Note: the PDK is modified. The flow below ran on ASAP7 with modified .lib files, in which the cells' delays, pin capacitances and power were randomly rescaled. The results are therefore not those of the original ASAP7. The other PDK files (.lef, .gds, wire RC) are unchanged.

$ cat src/rtl/tiled_dot_product.sv
// Streaming signed dot-product engine: LANES-wide chunks, 3-stage pipeline,
// per-job accumulator with overflow flag and optional saturation.
module tiled_dot_product #(
  parameter int DATA_WIDTH = 8,
  parameter int ACC_WIDTH  = 32,
  parameter int LANES      = 4,
  parameter int MAX_LEN    = 64,
  parameter int SATURATE   = 1
) (
  input  logic                          clk,
  input  logic                          rst_n,
  input  logic                          cfg_valid,
  output logic                          cfg_ready,
  input  logic [$clog2(MAX_LEN+1)-1:0]  cfg_len,
  input  logic                          in_valid,
  output logic                          in_ready,
  input  logic [LANES*DATA_WIDTH-1:0]   in_x,
  input  logic [LANES*DATA_WIDTH-1:0]   in_w,
  output logic                          out_valid,
  input  logic                          out_ready,
  output logic [ACC_WIDTH-1:0]          out_dp,
  output logic                          out_ovf
);

  localparam int LW = $clog2(MAX_LEN+1);
  localparam int RW = (LANES > 1) ? $clog2(LANES) : 1;
  localparam int PW = 2*DATA_WIDTH;
  localparam int SW = PW + $clog2(LANES);
  localparam int AW = ((ACC_WIDTH > SW) ? ACC_WIDTH : SW) + 1;
  localparam int VW = LANES*DATA_WIDTH;

  localparam logic [ACC_WIDTH-1:0] ACC_MAX =
    {1'b0, {(ACC_WIDTH-1){1'b1}}};
  localparam logic [ACC_WIDTH-1:0] ACC_MIN =
    {1'b1, {(ACC_WIDTH-1){1'b0}}};

  typedef enum logic [1:0] {
    IDLE, RUN, DRAIN, DONE
  } state_t;

  state_t state;

  logic [LW-1:0] cnt;
  logic [RW-1:0] rem;

  logic          s0_v, s1_v, s2_v;
  logic [VW-1:0] s0_x, s0_w;
  logic signed [PW-1:0] s1_p [LANES];
  logic signed [SW-1:0] s2_sum;

  logic signed [ACC_WIDTH-1:0] acc;
  logic                        ovf;

  logic [LW-1:0]               len_c;
  logic                        accept;
  logic                        last;
  logic [VW-1:0]               x_m;
  logic signed [SW-1:0]        sum;
  logic signed [AW-1:0]        ext;
  logic                        ext_ovf;
  logic signed [ACC_WIDTH-1:0] acc_nxt;

  always_comb begin
    len_c = (cfg_len > LW'(MAX_LEN)) ? LW'(MAX_LEN) : cfg_len;
    accept = in_valid && in_ready;
    last = (cnt == LW'(1));
    // zeroing x in masked lanes forces their product to 0
    x_m = in_x;
    for (int i = 0; i < LANES; i++) begin
      if (last && rem != '0 && i >= int'(rem)) begin
        x_m[i*DATA_WIDTH +: DATA_WIDTH] = '0;
      end
    end
    sum = '0;
    for (int i = 0; i < LANES; i++) begin
      sum = sum + SW'(s1_p[i]);
    end
    // widened sum: any bits above the ACC sign bit disagreeing = overflow
    ext = AW'(acc) + AW'(s2_sum);
    ext_ovf = (ext[AW-1:ACC_WIDTH-1] != '0) &&
              (ext[AW-1:ACC_WIDTH-1] != '1);
    acc_nxt = ext[ACC_WIDTH-1:0];
    if (ext_ovf && SATURATE != 0) begin
      acc_nxt = ext[AW-1] ? ACC_MIN : ACC_MAX;
    end
  end

  always_ff @(posedge clk) begin
    if (!rst_n) begin
      state     <= IDLE;
      cfg_ready <= 1'b1;
      in_ready  <= 1'b0;
      out_valid <= 1'b0;
      acc       <= '0;
      ovf       <= 1'b0;
      cnt       <= '0;
      rem       <= '0;
      s0_v      <= 1'b0;
      s1_v      <= 1'b0;
      s2_v      <= 1'b0;
    end else begin
      s0_v <= accept;
      if (accept) begin
        s0_x <= x_m;
        s0_w <= in_w;
      end
      s1_v <= s0_v;
      if (s0_v) begin
        for (int i = 0; i < LANES; i++) begin
          s1_p[i] <=
            PW'($signed(s0_x[i*DATA_WIDTH +: DATA_WIDTH])) *
            PW'($signed(s0_w[i*DATA_WIDTH +: DATA_WIDTH]));
        end
      end
      s2_v <= s1_v;
      if (s1_v) begin
        s2_sum <= sum;
      end
      if (s2_v) begin
        acc <= acc_nxt;
        if (ext_ovf) begin
          ovf <= 1'b1;
        end
      end

      unique case (state)
        IDLE: begin
          if (cfg_valid) begin
            acc       <= '0;
            ovf       <= 1'b0;
            cnt       <= LW'((32'(len_c) + LANES - 1) / LANES);
            rem       <= RW'(32'(len_c) % LANES);
            cfg_ready <= 1'b0;
            if (len_c == '0) begin
              state     <= DONE;
              out_valid <= 1'b1;
            end else begin
              state    <= RUN;
              in_ready <= 1'b1;
            end
          end
        end
        RUN: begin
          if (accept) begin
            cnt <= cnt - LW'(1);
            if (last) begin
              in_ready <= 1'b0;
              state    <= DRAIN;
            end
          end
        end
        DRAIN: begin
          // last chunk is in the sum stage and lands this edge
          if (!s0_v && !s1_v && s2_v) begin
            state     <= DONE;
            out_valid <= 1'b1;
          end
        end
        DONE: begin
          if (out_ready) begin
            out_valid <= 1'b0;
            cfg_ready <= 1'b1;
            state     <= IDLE;
          end
        end
      endcase
    end
  end

  assign out_dp  = acc;
  assign out_ovf = ovf;

endmodule

$ cat config.mk
export PLATFORM = asap7
export DESIGN_NAME = tiled_dot_product
export DESIGN_NICKNAME = d
export VERILOG_FILES = /design/src/rtl/tiled_dot_product.sv
export SDC_FILE = /design/constraint.sdc
export NUM_CORES = 1
export LEC_CHECK = 0
export BUFFER_PORTS_ARGS = -buffer_cell BUFx2_ASAP7_75t_R
export CORE_MARGIN = 1
export CORE_UTILIZATION = 63
export CORNER = TC
export DETAILED_ROUTE_END_ITERATION = 16
export PLACE_DENSITY_LB_ADDON = 0.08
export SYNTH_ARGS = -nofsm -noshare
export SYNTH_HDL_FRONTEND = slang
export SYNTH_SLANG_ARGS = --single-unit
export TC_NLDM_LIB_FILES = /design/modified/asap7sc7p5t_AO_RVT_TT_nldm_211120.lib /design/modified/asap7sc7p5t_INVBUF_RVT_TT_nldm_220122.lib /design/modified/asap7sc7p5t_OA_RVT_TT_nldm_211120.lib /design/modified/asap7sc7p5t_SIMPLE_RVT_TT_nldm_211120.lib /design/modified/asap7sc7p5t_SEQ_RVT_TT_nldm_220123.lib
$ cat constraint.sdc
# times in ps, capacitances in fF
create_clock -name clk -period 1130 [get_ports clk]
set_clock_uncertainty 15 [all_clocks]
set_input_delay 169.5 -clock clk [delete_from_list [all_inputs] [get_ports clk]]
set_output_delay 169.5 -clock clk [all_outputs]
set_load 0.5 [all_outputs]
$ cat asap7_excerpts/config.mk
# Some lines of asap7/config.mk
# A value set with ?= is a default, which the design's own settings replace.
export DONT_USE_CELLS          = *x1p*_ASAP7* *xp*_ASAP7*
export DONT_USE_CELLS          += SDF* ICG*
export IO_PLACER_H             ?= M4
export IO_PLACER_V             ?= M5
export MIN_ROUTING_LAYER       ?= M2
export MIN_CLK_ROUTING_LAYER   ?= M4
export MAX_ROUTING_LAYER       ?= M7
$ cat asap7_excerpts/tech.lef
# Some lines of asap7/lef/asap7_tech_1x_201209.lef
LAYER M1
  TYPE ROUTING ;
  DIRECTION VERTICAL ;
  PITCH 0.036 ;
  WIDTH 0.018 ;
END M1
LAYER M2
  TYPE ROUTING ;
  DIRECTION HORIZONTAL ;
  WIDTH 0.018 ;
  PITCH 0.045 0.036 ;
END M2
LAYER M3
  TYPE ROUTING ;
  DIRECTION VERTICAL ;
  PITCH 0.036 ;
  WIDTH 0.018 ;
END M3
LAYER M4
  TYPE ROUTING ;
  DIRECTION HORIZONTAL ;
  PITCH 0.048 ;
  WIDTH 0.024 ;
END M4
LAYER M5
  TYPE ROUTING ;
  DIRECTION VERTICAL ;
  PITCH 0.048 ;
  WIDTH 0.024 ;
END M5
LAYER M6
  TYPE ROUTING ;
  DIRECTION HORIZONTAL ;
  PITCH 0.064 ;
  WIDTH 0.032 ;
END M6
LAYER M7
  TYPE ROUTING ;
  DIRECTION VERTICAL ;
  PITCH 0.064 ;
  WIDTH 0.032 ;
  TYPE ROUTING ;
  DIRECTION VERTICAL ;
END M7
# Some lines of asap7/lef/asap7sc7p5t_28_R_1x_220121a.lef
SITE asap7sc7p5t
  CLASS CORE ;
  SIZE 0.054 BY 0.270 ;
END asap7sc7p5t
$ cat asap7_excerpts/setRC.tcl
# Some lines of asap7/setRC.tcl
# Resistance in kohm and capacitance in fF, per um of wire. Final timing uses extracted values instead.
set_layer_rc -layer M2 -resistance 4.62311E-02 -capacitance 1.84542E-01
set_layer_rc -layer M3 -resistance 3.63251E-02 -capacitance 1.53955E-01
set_layer_rc -layer M4 -resistance 2.03083E-02 -capacitance 1.89434E-01
set_layer_rc -layer M5 -resistance 1.93005E-02 -capacitance 1.71593E-01
set_layer_rc -layer M6 -resistance 1.18619E-02 -capacitance 1.76146E-01
set_layer_rc -layer M7 -resistance 1.25311E-02 -capacitance 1.47030E-01
set_wire_rc -signal -resistance 3.23151E-02 -capacitance 1.73323E-01
set_wire_rc -clock -resistance 5.13971E-02 -capacitance 1.44549E-01
$ cat asap7_excerpts/modified/cells.lib
/* modified .lib (not the original values) */
/* An excerpt, not the whole library; the values are the modified ones that the flow read. Cells:
   for some kinds of gate, the type with the most instances after synthesis of the first run. Some
   cells of the worst setup path after synthesis of the first run are included. Delay tables are
   given for some arcs of that path, cut to the rows and columns near its slews and loads. Of an
   arc's conditions, only those that set its delay on the path are kept. The other tables are
   samples, cut to their first index points. All files have the units and conditions of the first.
   Everything else is left out. */
/* /design/modified/asap7sc7p5t_AO_RVT_TT_nldm_211120.lib (modified) */
library (asap7sc7p5t_AO_RVT_TT_nldm_211120) {
  delay_model : table_lookup;
  capacitive_load_unit (1,ff);
  leakage_power_unit : "1pW";
  time_unit : "1ps";
  voltage_unit : "1V";
  nom_voltage : 0.7;
  lu_table_template (delay_template_7x7_x1) {
    variable_1 : input_net_transition;
    variable_2 : total_output_net_capacitance;
  }
  cell (AO21x1_ASAP7_75t_R) {
    area : 0.08748;
    leakage_power () {
      value : 112.84;
    }
    pin (Y) {
      direction : output;
      function : "(A1 * A2) + (B)";
      timing () {
        related_pin : "A1";
        timing_sense : positive_unate;
        timing_type : combinational;
        cell_rise (delay_template_7x7_x1) {
          index_1 ("5, 10");
          index_2 ("0.72, 1.44, 2.88");
          values ( \
            "15.9871, 19.1249, 24.8267", \
            "17.0494, 20.1857, 25.8823" \
          );
        }
      }
    }
    pin (A1) {
      direction : input;
      capacitance : 0.467061;
    }
    pin (A2) {
      direction : input;
      capacitance : 0.478817;
    }
    pin (B) {
      direction : input;
      capacitance : 0.479419;
    }
  }
}
/* /design/modified/asap7sc7p5t_INVBUF_RVT_TT_nldm_220122.lib (modified) */
library (asap7sc7p5t_INVBUF_RVT_TT_nldm_211120) {
  lu_table_template (delay_template_7x7_x1) {
    variable_1 : input_net_transition;
    variable_2 : total_output_net_capacitance;
  }
  cell (BUFx2_ASAP7_75t_R) {
    area : 0.0729;
    leakage_power () {
      value : 121.419;
    }
    pin (Y) {
      direction : output;
      function : "A";
      timing () {
        related_pin : "A";
        timing_sense : positive_unate;
        timing_type : combinational;
        cell_rise (delay_template_7x7_x1) {
          index_1 ("5, 10");
          index_2 ("1.44, 2.88, 5.76");
          values ( \
            "17.4819, 20.9046, 27.0723", \
            "19.317, 22.6678, 28.9485" \
          );
        }
      }
    }
    pin (A) {
      direction : input;
      capacitance : 0.534279;
    }
  }
  cell (INVx1_ASAP7_75t_R) {
    area : 0.04374;
    leakage_power () {
      value : 79.2961;
    }
    pin (Y) {
      direction : output;
      function : "!A";
      timing () {
        related_pin : "A";
        timing_sense : negative_unate;
        timing_type : combinational;
        cell_fall (delay_template_7x7_x1) {
          index_1 ("20, 40, 80");
          index_2 ("1.44, 2.88, 5.76, 11.52");
          values ( \
            "18.3228, 25.2103, 37.9449, 63.5666", \
            "24.417, 33.679, 48.0171, 73.5074", \
            "32.4935, 45.4793, 64.5852, 93.2096" \
          );
        }
      }
    }
    pin (A) {
      direction : input;
      capacitance : 0.632327;
    }
  }
}
/* /design/modified/asap7sc7p5t_OA_RVT_TT_nldm_211120.lib (modified) */
library (asap7sc7p5t_OA_RVT_TT_nldm_211120) {
  lu_table_template (delay_template_7x7_x1) {
    variable_1 : input_net_transition;
    variable_2 : total_output_net_capacitance;
  }
  cell (OA21x2_ASAP7_75t_R) {
    area : 0.10206;
    leakage_power () {
      value : 199.161;
    }
    pin (Y) {
      direction : output;
      function : "(A1 * B) + (A2 * B)";
      timing () {
        related_pin : "A2";
        timing_sense : positive_unate;
        timing_type : combinational;
        cell_rise (delay_template_7x7_x1) {
          index_1 ("10, 20, 40");
          index_2 ("1.44, 2.88");
          values ( \
            "27.0094, 31.5282", \
            "30.8502, 35.4103", \
            "37.4632, 42.0858" \
          );
        }
      }
    }
    pin (A1) {
      direction : input;
      capacitance : 0.576871;
    }
    pin (A2) {
      direction : input;
      capacitance : 0.608287;
    }
    pin (B) {
      direction : input;
      capacitance : 0.59556;
    }
  }
}
/* /design/modified/asap7sc7p5t_SIMPLE_RVT_TT_nldm_211120.lib (modified) */
library (asap7sc7p5t_SIMPLE_RVT_TT_nldm_211120) {
  lu_table_template (delay_template_7x7_x1) {
    variable_1 : input_net_transition;
    variable_2 : total_output_net_capacitance;
  }
  power_lut_template (power_template_7x7_x1) {
    variable_1 : input_transition_time;
    variable_2 : total_output_net_capacitance;
  }
  cell (AND2x2_ASAP7_75t_R) {
    area : 0.08748;
    leakage_power () {
      value : 188.73;
    }
    pin (Y) {
      direction : output;
      function : "(A * B)";
      timing () {
        related_pin : "A";
        timing_sense : positive_unate;
        timing_type : combinational;
        cell_fall (delay_template_7x7_x1) {
          index_1 ("40, 80");
          index_2 ("1.44, 2.88, 5.76");
          values ( \
            "40.0753, 44.0771, 50.7383", \
            "52.512, 56.8091, 63.7976" \
          );
        }
      }
    }
    pin (A) {
      direction : input;
      capacitance : 0.550992;
    }
    pin (B) {
      direction : input;
      capacitance : 0.600007;
    }
  }
  cell (FAx1_ASAP7_75t_R) {
    area : 0.20412;
    leakage_power () {
      value : 265.236;
    }
    pin (CON) {
      direction : output;
      function : "(!A * !B) + (!A * !CI) + (!B * !CI)";
      internal_power () {
        related_pin : "CI";
        when : "(!A * B)";
        rise_power (power_template_7x7_x1) {
          index_1 ("5, 10");
          index_2 ("0.72, 1.44, 2.88");
          values ( \
            "0.162207, 0.162837, 0.163434", \
            "0.16106, 0.161615, 0.162348" \
          );
        }
      }
    }
    pin (SN) {
      direction : output;
      function : "(A * B * !CI) + (A * !B * CI) + (!A * B * CI) + (!A * !B * !CI)";
      timing () {
        related_pin : "CON";
        timing_sense : negative_unate;
        timing_type : combinational_rise;
        when : "(!A * !B * CI)";
        cell_rise (delay_template_7x7_x1) {
          index_1 ("40, 80");
          index_2 ("0.72, 1.44");
          values ( \
            "32.7964, 41.2251", \
            "43.2994, 55.1253" \
          );
        }
      }
    }
    pin (A) {
      direction : input;
      capacitance : 1.82696;
    }
    pin (B) {
      direction : input;
      capacitance : 1.99671;
    }
    pin (CI) {
      direction : input;
      capacitance : 1.49446;
    }
  }
  cell (NAND2x1_ASAP7_75t_R) {
    area : 0.08748;
    leakage_power () {
      value : 125.905;
    }
    pin (Y) {
      direction : output;
      function : "(!A) + (!B)";
      timing () {
        related_pin : "A";
        timing_sense : negative_unate;
        timing_type : combinational;
        cell_rise (delay_template_7x7_x1) {
          index_1 ("5, 10");
          index_2 ("0.72, 1.44");
          values ( \
            "12.7638, 16.4098", \
            "14.8738, 18.6394" \
          );
        }
      }
    }
    pin (A) {
      direction : input;
      capacitance : 0.92087;
    }
    pin (B) {
      direction : input;
      capacitance : 0.921008;
    }
  }
  cell (NOR2x1_ASAP7_75t_R) {
    area : 0.08748;
    leakage_power () {
      value : 99.296;
    }
    pin (Y) {
      direction : output;
      function : "(!A * !B)";
      timing () {
        related_pin : "A";
        timing_sense : negative_unate;
        timing_type : combinational;
        cell_rise (delay_template_7x7_x1) {
          index_1 ("5, 10, 20");
          index_2 ("0.72, 1.44");
          values ( \
            "10.4457, 13.6034", \
            "12.138, 15.3206", \
            "14.8248, 18.3663" \
          );
        }
      }
    }
    pin (A) {
      direction : input;
      capacitance : 1.13154;
    }
    pin (B) {
      direction : input;
      capacitance : 1.14941;
    }
  }
  cell (OR2x2_ASAP7_75t_R) {
    area : 0.08748;
    leakage_power () {
      value : 243.301;
    }
    pin (Y) {
      direction : output;
      function : "(A) + (B)";
      timing () {
        related_pin : "A";
        timing_sense : positive_unate;
        timing_type : combinational;
        cell_rise (delay_template_7x7_x1) {
          index_1 ("5, 10, 20");
          index_2 ("1.44, 2.88");
          values ( \
            "19.8115, 23.424", \
            "21.7005, 25.3301", \
            "25.3062, 28.8889" \
          );
        }
      }
    }
    pin (A) {
      direction : input;
      capacitance : 0.592859;
    }
    pin (B) {
      direction : input;
      capacitance : 0.609294;
    }
  }
  cell (XNOR2x2_ASAP7_75t_R) {
    area : 0.16038;
    leakage_power () {
      value : 378.459;
    }
    pin (Y) {
      direction : output;
      function : "(A * B) + (!A * !B)";
      internal_power () {
        related_pin : "B";
        when : "!A";
        rise_power (power_template_7x7_x1) {
          index_1 ("5, 10");
          index_2 ("1.44, 2.88, 5.76");
          values ( \
            "0.308505, 0.313443, 0.318296", \
            "0.306011, 0.310744, 0.315419" \
          );
        }
      }
    }
    pin (A) {
      direction : input;
      capacitance : 0.943475;
    }
    pin (B) {
      direction : input;
      capacitance : 0.912138;
    }
  }
  cell (XOR2x2_ASAP7_75t_R) {
    area : 0.16038;
    pin (Y) {
      direction : output;
      function : "(A * !B) + (!A * B)";
      timing () {
        related_pin : "A";
        timing_sense : negative_unate;
        timing_type : combinational;
        when : "B";
        cell_rise (delay_template_7x7_x1) {
          index_1 ("5, 10, 20, 40");
          index_2 ("1.44, 2.88");
          values ( \
            "45.3546, 50.7291", \
            "47.6553, 53.0202", \
            "52.2463, 57.5539", \
            "59.5521, 64.9127" \
          );
        }
      }
    }
    pin (A) {
      direction : input;
      capacitance : 0.893212;
    }
    pin (B) {
      direction : input;
      capacitance : 0.94287;
    }
  }
}
/* /design/modified/asap7sc7p5t_SEQ_RVT_TT_nldm_220123.lib (modified) */
library (asap7sc7p5t_SEQ_RVT_TT_nldm_220123) {
  lu_table_template (delay_template_7x7) {
    variable_1 : input_net_transition;
    variable_2 : total_output_net_capacitance;
  }
  power_lut_template (passive_power_template_7x1) {
    variable_1 : input_transition_time;
  }
  cell (DFFHQNx1_ASAP7_75t_R) {
    area : 0.2916;
    leakage_power () {
      value : 257.305;
    }
    pin (QN) {
      direction : output;
      function : "IQN";
      timing () {
        related_pin : "CLK";
        timing_sense : non_unate;
        timing_type : rising_edge;
        cell_rise (delay_template_7x7) {
          index_1 ("5, 10");
          index_2 ("0.72, 1.44");
          values ( \
            "65.6398, 72.4619", \
            "68.0558, 74.8856" \
          );
        }
      }
    }
    pin (CLK) {
      direction : input;
      capacitance : 0.484231;
      internal_power () {
        when : "(!D * !QN)";
        fall_power (passive_power_template_7x1) {
          index_1 ("5, 10");
          values ( \
            "0.31561, 0.313723" \
          );
        }
      }
    }
    pin (D) {
      direction : input;
      capacitance : 0.569998;
    }
    ff (IQN,IQNN) {
      clocked_on : "CLK";
      next_state : "!D";
    }
  }
}
Results with the modified .lib:
# ---- Use of the excerpt's cells after synthesis of the first run
# cell_type n area_um2
set synth_cell_usage {}
lappend synth_cell_usage {INVx1 449 19.639}
lappend synth_cell_usage {NOR2x1 250 21.870}
lappend synth_cell_usage {FAx1 208 42.457}
lappend synth_cell_usage {DFFHQNx1 196 57.154}
lappend synth_cell_usage {XNOR2x2 160 25.661}
lappend synth_cell_usage {AO21x1 153 13.384}
lappend synth_cell_usage {BUFx2 130 9.477}
lappend synth_cell_usage {OA21x2 120 12.247}
lappend synth_cell_usage {XOR2x2 106 17.000}
lappend synth_cell_usage {AND2x2 93 8.136}
lappend synth_cell_usage {OR2x2 91 7.961}
lappend synth_cell_usage {NAND2x1 78 6.823}
lappend synth_cell_usage {{other types (28)} 427 50.622}
lappend synth_cell_usage {{all cells} 2461 292.431}

# ---- Cell delays on the worst setup path before layout of the first run
# OpenSTA, ideal clock, no wires.
dict set report synth_path_start {
  path_kind {flip-flop to flip-flop}
  launch_clock_arrival_ps 0.0
}
# cell_type arc edge_in_out input_transition_ps load_fF arc_delay_ps
set synth_path_arcs {}
lappend synth_path_arcs {DFFHQNx1 CLK->QN rise->rise 0.0 1.20 67.8}
lappend synth_path_arcs {INVx1 A->Y rise->fall 31.5 6.74 48.1}
lappend synth_path_arcs {AND2x2 A->Y fall->fall 67.5 1.83 49.8}
lappend synth_path_arcs {FAx1 A->CON fall->rise 16.6 0.63 33.6}
lappend synth_path_arcs {FAx1 CON->SN rise->fall 54.2 0.63 29.5}
lappend synth_path_arcs {INVx1 A->Y fall->rise 38.8 2.00 31.8}
lappend synth_path_arcs {FAx1 B->CON rise->fall 37.3 0.63 37.4}
lappend synth_path_arcs {FAx1 CON->SN fall->rise 40.6 0.63 31.9}
lappend synth_path_arcs {INVx1 A->Y rise->fall 54.0 2.00 31.3}
lappend synth_path_arcs {FAx1 B->CON fall->rise 35.1 0.63 44.0}
lappend synth_path_arcs {FAx1 CON->SN rise->fall 56.4 0.63 30.0}
lappend synth_path_arcs {INVx1 A->Y fall->rise 41.6 2.00 32.8}
lappend synth_path_arcs {FAx1 B->SN rise->fall 38.2 2.90 132.7}
lappend synth_path_arcs {MAJx2 B->Y fall->fall 98.0 1.90 80.6}
lappend synth_path_arcs {MAJx2 C->Y fall->fall 23.8 0.96 47.4}
lappend synth_path_arcs {MAJx2 C->Y fall->fall 19.6 1.90 49.3}
lappend synth_path_arcs {MAJx2 C->Y fall->fall 24.1 0.96 47.6}
lappend synth_path_arcs {MAJx2 C->Y fall->fall 19.6 1.90 49.3}
lappend synth_path_arcs {MAJx2 C->Y fall->fall 24.1 0.96 47.5}
lappend synth_path_arcs {MAJx2 C->Y fall->fall 19.6 0.89 45.5}
lappend synth_path_arcs {XOR2x2 A->Y fall->rise 20.0 0.61 49.2}
lappend synth_path_arcs {OA21x2 A2->Y rise->rise 13.0 0.57 25.4}
dict set report synth_capture {
  arrival_ps 1042.5
  required_ps 1086.8
  path_slack_ps 44.2
}

Results with the modified .lib:
==> metrics, run 1 <==
max_slew headroom between 10 and 15%; flop2flop setup slack 42 ps; top_reg_cell synth DFFHQNx1; Worst Max-Slew Pin Slew approximately 270 ps; total grt overflow 0; stages on the worst setup path 17; first-pass GRT wire length approximately 8.8 mm; H-tree Lvls 4; Residual DRC 0; nets 2833; fillers between 2000 and 3000; initial core utilization approximately 64%; Max FO, Critical Path 7; hold_sp cfg_ready$_SDFFE_PN1P_; Die X 23.5 µm; synth warn 1; total wire length 5.29 mm; clock root cell BUFx8; max cap viols 0; Yosys reg bits approximately 200; Hold Violations, Final 0; row cnt 79; design area 311 µm²; CTS tree built; share of cells above drive strength 1 ~40%; outcome completed; Reg clk slew, reported paths roughly 16 ps; Reg2Reg Depth 17; Max Transition Viols Final 0; net count after synthesis ~2700; Placer Congestion roughly 0.6; critical path's most frequent cell MAJx2; Area contributors post-synth DFFHQNx1, FAx1, XNOR2x2; Yosys top cell by area DFFHQNx1; routed via count 19466; RR Endpoint s1_p[2][15]$_DFFE_PP_; largest net degree at the start of global routing 56; DRT iter0 DRCs ~490; TritonCTS buffer count 17; Core Area approximately 460 µm²; Crit Path Category reg2reg; synth unique cells 40; Arrival @ worst endpoint 1147 ps; top cell type's share of synthesized area between 15 and 20%; Worst Path Required about 1200 ps; HPWL after DPL about 4.3 mm; Synth async-reset ratio 0%; Setup-failing EPs final 0; clock sinks 196; clock latency on the worst-skew pair 86 ps; Area growth syn-to-layout 6.35%; Min Hold Slack roughly 58 ps; via/cell ratio ~7.2; IO buf count ~110; sequential share of the synthesized area slightly below 20%; startpoint types flip-flop; crit path to s1_p[2][15]$_DFFE_PP_; I/O Pins 112; dpl cell area about 300 µm²; Setup crit start s0_w[19]$_DFFE_PP_; critical-path cell list OR2x2 -> FAx1 -> XOR2x2 -> FAx1 -> INVx1 -> FAx1 -> INVx1 -> FAx1 -> MAJx2 -> MAJx2 -> MAJx2 -> MAJx2 -> MAJx2 -> MAJx2 -> MAJx2 -> OA22x2 -> AO21x1; Synth Instances around 2500; height of the die approximately 24 µm; CP bufs+invs 2; CP Capture Type flip-flop; FF-to-FF Start s0_w[19]$_DFFE_PP_; hold_buf cts 0; synthesized area a little under 300 µm²; slowest stage cell, crit path FAx1; minimum clock period about 1100 ps; DRT antenna net count 0; first-pass iteration count of the detailed router 4; number of antenna diodes 0; Hold Crit Class reg2reg; f_max roughly 920 MHz; Avg Inst Size Synth 0.119 µm²; period utilization 96.3%; GRT Util Overall a little under an eighth; Crit path largest cell delay 117 ps; DIE AREA ~550 µm²; vias in the first global route around 19000; Clock Path Buffers 2; RSZ-0062 raised after global routing false; kind of cell adding the most delay to the critical path adder cells; detailed-route wire length per cell a little under 2 µm
## how the worst min path moves through the flow
stage / end / cells after the start
4_1_cts: cfg_ready$_SDFFE_PN1P_ / 1
3_3_place_gp: cfg_ready$_SDFFE_PN1P_ / 1
6_report: cfg_ready$_SDFFE_PN1P_ / 1
5_1_grt: s1_p[1][0]$_DFFE_PP_ / 1
3_5_place_dp: s1_p[3][0]$_DFFE_PP_ / 1
2_1_floorplan: s1_p[2][0]$_DFFE_PP_ / 1
## registers in the layout, summed over array words and instances (netlist names)
signal and cells:
s1_p 64, out_dp 32, s0_w 32, s0_x 32
s2_sum 18, cnt 7, rem 2, state 2
cfg_ready 1, in_ready 1, out_ovf 1, out_valid 1
s0_v 1, s1_v 1, s2_v 1
## layer usage
metal	share of wire, %	global-route usage, %	wire length (µm)
M2	38	28.1	2000
M3	52	24.7	2730
M4	8.3	2.20	438
M5	2.2	2.90	119
M6	0	0	0
M7	0.094	0	5
## cells by family (layout without fill, tap and decap cells)
family / count (synthesis) / in the layout / synth area share (%)
AOI/OAI and AO/OA: 450 / 450 / 16.6
xor gates and xnor gates: 267 / 267 / 14.6
buffers and inverters: 586 / 687 / 10.2
DFF: 196 / 196 / 19.5
and+or+nand+nor: 645 / 645 / 19.6
adders and majority gates: 317 / 317 / 19.4
## synth_stat cells (all sizes together) (19+ instances only)
master,count
XNOR2,161
OR2,91
NAND2,78
DFFHQN,196
AO22,28
AND2,93
AOI21,19
INV,450
AND3,36
OR4,19
MAJ,109
OR3,55
XOR2,106
FA,208
NOR2,250
OA211,70
AO21,153
OA21,120
OAI21,22
BUF,136
## worst reg2reg max path: cells and delay by family, from the launching register on
kind                       cells  stage delay (ps)
AOI/OAI and AO/OA              2               55
buffers and inverters          2               75
xor gates and xnor gates       1               72
adders and majority gates     11              706
and+or+nand+nor                1               42
DFF                            1              114
## metrics by stage
| stage | setup WS (ps) | cells | setup TNS (ps) | util (%) |
|---|---|---|---|---|
| detailed placement | -0.239 | 2666 | -0.239 | 65.8 |
| global placement | 18.0 | 2666 | 0 | 65.8 |
| global route | 0.0727 | 2720 | 0 | 67.8 |
| finish | 41.6 | 2720 | 0 | 67.8 |
| CTS | 4.89 | 2700 | 0 | 67.4 |
| floorplan | 44.2 | 2461 | 0 | - |
## layout make-up
cell class | count | area [µm²] | share of cell area, %
repair buffers | 205 | 16.3 | 5.25
well taps | 158 | 4.61 | 1.48
inverters | 450 | 19.8 | 6.36
multi-input cells | 1679 | 206 | 66.1
flip-flops and latches | 196 | 57.3 | 18.4
clock inverters | 14 | 2.06 | 0.661
clock buffers | 18 | 5.42 | 1.74
## layout by cell type, fill, tap and decap left out, types with 22 or more instances in the layout
cell type / instances
AND2x2: 93
AND3x1: 36
AO21x1: 153
AO22x1: 28
BUFx2: 111
BUFx3: 94
DFFHQNx1: 186
FAx1: 208
INVx1: 446
MAJx2: 109
NAND2x1: 78
NOR2x1: 250
OA211x2: 70
OA21x2: 120
OAI21x1: 22
OR2x2: 91
OR3x1: 55
XNOR2x2: 160
XOR2x2: 106
## timing repair
item | CTS | global route
setup buffers | 2 | 20
pin swaps | 1 | 18
gates resized for setup | 0 | 10
endpoints found under the setup margin | 1 | 11
Power of run 1 is not shown: default switching activity piles up to over one toggle a cycle in this logic, so the estimate is an artifact.
==> inputs of run 2 (changes only) <==
- MAX_ROUTING_LAYER: not set -> M5
Results with the modified .lib:
==> run 2 against run 1 <==
Clock-buffer cell count up 3. Critical path depth up 2. Sequential share of layout area about the same. Worst hold slack better by 1.1 ps. Wire length down 0.49%. Maximum frequency about the same. Sequential cell count unchanged. Worst setup slack better by 0.80 ps. Non-clock buffer count unchanged. Critical endpoint unchanged. Highest routed layer is now M5.
==> metrics, run 2 (synthesis results as in run 1) <==
Reg clk slew, reported paths 15 ps; Max Transition Viols Final 0; clock root cell BUFx8; period utilization between 90% and 100%; flop2flop setup slack 42 ps; HPWL after DPL 4.27 mm; f_max between 900 and 1000 MHz; I/O Pins between 100 and 150; Reg2Reg Depth 19; height of the die 23.5 µm; first-pass GRT wire length 8.73 mm; minimum clock period roughly 1100 ps; CP Capture Type flip-flop; slowest stage cell, crit path FAx1; worst hold endpoint cfg_ready$_SDFFE_PN1P_; max_slew headroom roughly a fifth; Crit Path Category reg2reg; total grt overflow 0; Clock Path Buffers 2; critical-path cell list BUFx3 -> OR3x1 -> NOR2x1 -> FAx1 -> INVx1 -> FAx1 -> INVx1 -> FAx1 -> INVx1 -> FAx1 -> MAJx2 -> MAJx2 -> MAJx2 -> MAJx2 -> MAJx2 -> MAJx2 -> MAJx2 -> OA22x2 -> AO21x1; Largest register FFs 64; Biggest register s1_p; share of cells above drive strength 1 39.6%; largest net degree at the start of global routing 56; Max FO, Critical Path 6; DIE AREA between 500 and 600 µm²; DRT antenna net count 0; first-pass iteration count of the detailed router 5; critical path's most frequent cell MAJx2; Area growth syn-to-layout 6.18%; Placer Congestion 0.695; Cell Count, Final, Fillers Out ~2700; row cnt a little under 80; Arrival @ worst endpoint between 1000 and 1500 ps; outcome completed; Hold Crit Class reg2reg; GRT Util Overall about 15%; RR Endpoint s1_p[2][15]$_DFFE_PP_; detailed-route wire length per cell between 1.5 and 2 µm; FF-to-FF Start s0_x[20]$_SDFFCE_PP0P_; Crit path largest cell delay roughly 120 ps; clock sinks between 150 and 200; Worst Path Required ~1200 ps; nets around 2800; initial core utilization a little under two thirds; H-tree Lvls 4; Setup-failing EPs final 0; startpoint types flip-flop; routed via count just under 20000; most frequent cells in the layout INVx1, NOR2x1, FAx1; Hold Path Depth 1; number of antenna diodes 0; TritonCTS buffer count 17; IO buf count 111; total wire length 5.27 mm; via/cell ratio roughly 7; CTS tree built; Core Area roughly 460 µm²; commonest non-fill, non-tap cell in the layout INVx1; max cap viols 0; Die X 23.5 µm; Placed Cells around 2700; vias in the first global route ~19000; RSZ-0062 raised after global routing false; Hold Violations, Final 0; DRT iter0 DRCs roughly 530; hold_sp cfg_ready$_SDFFE_PN1P_; clock latency on the worst-skew pair roughly 86 ps; kind of cell adding the most delay to the critical path adder cells; Worst Max-Slew Pin Slew between 200 and 300 ps; Residual DRC 0; CP bufs+invs 4
run 2: timing repair:
item | in CTS | in global routing
endpoints found under the setup margin | 3 | 11
setup buffers | 2 | 20
hold buffers | 0 | 0
gates resized for setup | 0 | 8
pin swaps | 2 | 16
run 2: through the flow:
stage | TNS [ps] | hold WS, ps | worst slack, ps | cell area [µm²] | utilization, %
6_report | 0 | 59.0 | 42.4 | 310 | 67.7
5_1_grt | 0 | 60.9 | 2.09 | 310 | 67.7
4_1_cts | 0 | 59.1 | 1.19 | 309 | 67.3
3_5_place_dp | -11.4 | 59.0 | -11.4 | 301 | 65.8
3_3_place_gp | 0 | 58.2 | 18.0 | 301 | 65.8
2_1_floorplan | 0 | 56.0 | 44.2 | 292 | -
run 2: per-layer routing:
metal  track usage (%)  wire length (µm)  vias up
M6                   -                 0        0
M3                24.6              2720      929
M4                2.21               420       91
M1                   -                 -     7462
M5                2.48               114        0
M2                27.8              2010    11027
M7                   -                 0        -
run 2: area by class of cell:
cell class / count / area (µm²)
multi-input combinational: 1679 / 206
inverter: 450 / 19.8
timing repair buffer: 205 / 16.3
clock inverter: 11 / 1.41
tap: 158 / 4.61
fill: 2508 / 148
sequential: 196 / 57.3
clock buffer: 21 / 5.60
run 2: worst max path at each step:
stage / start / endpoint / slack [ps] / depth (start not counted)
global placement: s0_x[26]$_SDFFCE_PP0P_ / s1_p[3][14]$_DFFE_PP_ / 18 / 17
global route: s0_x[20]$_SDFFCE_PP0P_ / s1_p[2][15]$_DFFE_PP_ / 2 / 19
CTS: s0_x[26]$_SDFFCE_PP0P_ / s1_p[3][14]$_DFFE_PP_ / 1 / 17
floorplan: s0_w[31]$_DFFE_PP_ / s1_p[3][14]$_DFFE_PP_ / 44 / 18
detailed placement: s0_w[7]$_DFFE_PP_ / s1_p[0][14]$_DFFE_PP_ / -11 / 18
finish: s0_x[20]$_SDFFCE_PP0P_ / s1_p[2][15]$_DFFE_PP_ / 42 / 19
Power of run 2 is left out for the same reason.
==> inputs of run 3 (changes only) <==
- GPL_TIMING_DRIVEN: not set -> 0
Results with the modified .lib:
==> run 3 against run 2 <==
Register-to-register slack lost 2 ps. Core utilization grew 1.1 points. Worst setup slack lost 2.3 ps. Sequential share of layout area shrank 0.33 points. Critical path depth grew 1. Maximum frequency shrank 0.21%. Sequential cell count is the same. Critical endpoint is now s1_p[0][15]$_DFFE_PP_.
==> metrics, run 3 (synthesis results as in run 1) <==
Crit path largest cell delay ~110 ps; Area growth syn-to-layout 7.90%; most frequent cells in the layout INVx1, NOR2x1, BUFx2; clock sinks a little under 200; max cap viols 0; I/O Pins ~110; Placer Congestion roughly 0.67; Hold Crit Class reg2reg; initial core utilization ~64%; hold_buf cts 0; share of cells above drive strength 1 slightly above 40%; Hold Violations, Final 0; grt M3 use about 27%; TritonCTS buffer count 17; routed via count ~20000; flop2flop setup slack ~40 ps; Core Area 458 µm²; Seq. cell area approximately 57 µm²; GR Layer Usage M4 under 10%; HPWL after DPL roughly 4.6 mm; pre-CTS WS -26.0 ps; max_slew headroom approximately 22%; GRT Util Overall between 15 and 20%; Worst Path Required 1187 ps; minimum clock period about 1100 ps; nets 2911; DIE AREA 554 µm²; outcome completed; IO buf count 110; Residual DRC 0; first-pass iteration count of the detailed router 4; total grt overflow 0; clock root cell BUFx8; total wire length about 5.6 mm; commonest non-fill, non-tap cell in the layout INVx1; number of antenna diodes 0; final worst slack between 40 and 50 ps; via/cell ratio about 7.2; startpoint types flip-flop; period utilization between 90% and 100%; detailed-route wire length per cell approximately 2 µm; critical path's most frequent cell MAJx2; fillers around 2500; Clock Path Buffers 2; CP Capture Type flip-flop; Crit Path Category reg2reg; slowest stage cell, crit path FAx1; largest net degree at the start of global routing 18; M2 usage between 20 and 30%; height of the die around 24 µm; H-tree Lvls 4; vias in the first global route ~19000; critical-path cell list BUFx3 -> OR2x2 -> XNOR2x2 -> FAx1 -> INVx1 -> FAx1 -> INVx1 -> FAx1 -> INVx1 -> FAx1 -> MAJx2 -> MAJx2 -> MAJx2 -> MAJx2 -> MAJx2 -> MAJx2 -> MAJx2 -> INVx1 -> AO221x1 -> AOI21x1; area of the multi-input gates approximately 210 µm²; Most Crowded Layer GR M2; first-pass GRT wire length around 9.1 mm; Largest register FFs 64; Biggest register s1_p; CTS tree built; Arrival @ worst endpoint roughly 1100 ps; Max FO, Critical Path 10; Max Transition Viols Final 0; row cnt just under 80; clock latency on the worst-skew pair approximately 87 ps; Reg clk slew, reported paths around 15 ps; f_max around 920 MHz; Setup-failing EPs final 0; Die X around 24 µm; DRT iter0 DRCs 440; Worst Max-Slew Pin Slew 249 ps; DRT antenna net count 0
-- run 3: routing by layer --
metal	routed length [µm]	vias up
M1	-	7619
M2	2050	11331
M3	2950	1025
M4	485	93
M5	129	0
M6	0	0
M7	0	-
-- run 3: layout make-up --
type                    count  share of cell area (%)
plain buffers             136                    3.22
clock buffers              18                    1.72
flip-flops and latches    196                    18.1
clock inverters            14                   0.522
well taps                 158                    1.46
inverters                 450                    6.27
multi-input cells        1679                    65.1
repair buffers            147                    3.57
-- run 3: stage by stage --
stage	std cells	hold slack, ps	cell area (µm²)	utilization (%)	TNS (ps)
final	2798	58.0	316	68.8	0
after global routing	2798	61.2	316	68.8	-3.19
after CTS	2770	58.8	313	68.3	0
after detailed placement	2729	58.8	305	66.5	-78.2
after global placement	2729	58.3	305	66.5	-42.7
after floorplan	2461	56.0	292	-	0
-- run 3: what timing repair did --
action	4_1_cts	5_1_grt
cloned	0	0
setup buffers	9	28
resized for setup	0	12
pin swaps	10	21
setup endpoints to repair	7	12
-- run 3: critical path: cells and delay by family (launching register included) --
family / cells / cell delay, ps
flops: 1 / 99
simple gates: 1 / 31
compound gates: 2 / 43
buf+inv: 5 / 165
fa+ha+maj: 11 / 665
xor+xnor: 1 / 53
-- run 3: path summary, 6_finish.rpt --
| check | startpoint | endpoint | cells past startpoint |
|---|---|---|---|
| setup / recovery | s0_x[6]$_DFFE_PP_ | s1_p[0][15]$_DFFE_PP_ | 20 |
| hold / removal | cfg_ready$_SDFFE_PN1P_ | cfg_ready$_SDFFE_PN1P_ | 1 |
| setup reg to reg | s0_x[6]$_DFFE_PP_ | s1_p[0][15]$_DFFE_PP_ | 20 |
| hold reg to reg | cfg_ready$_SDFFE_PN1P_ | cfg_ready$_SDFFE_PN1P_ | 1 |
Power of run 3 is left out for the same reason.
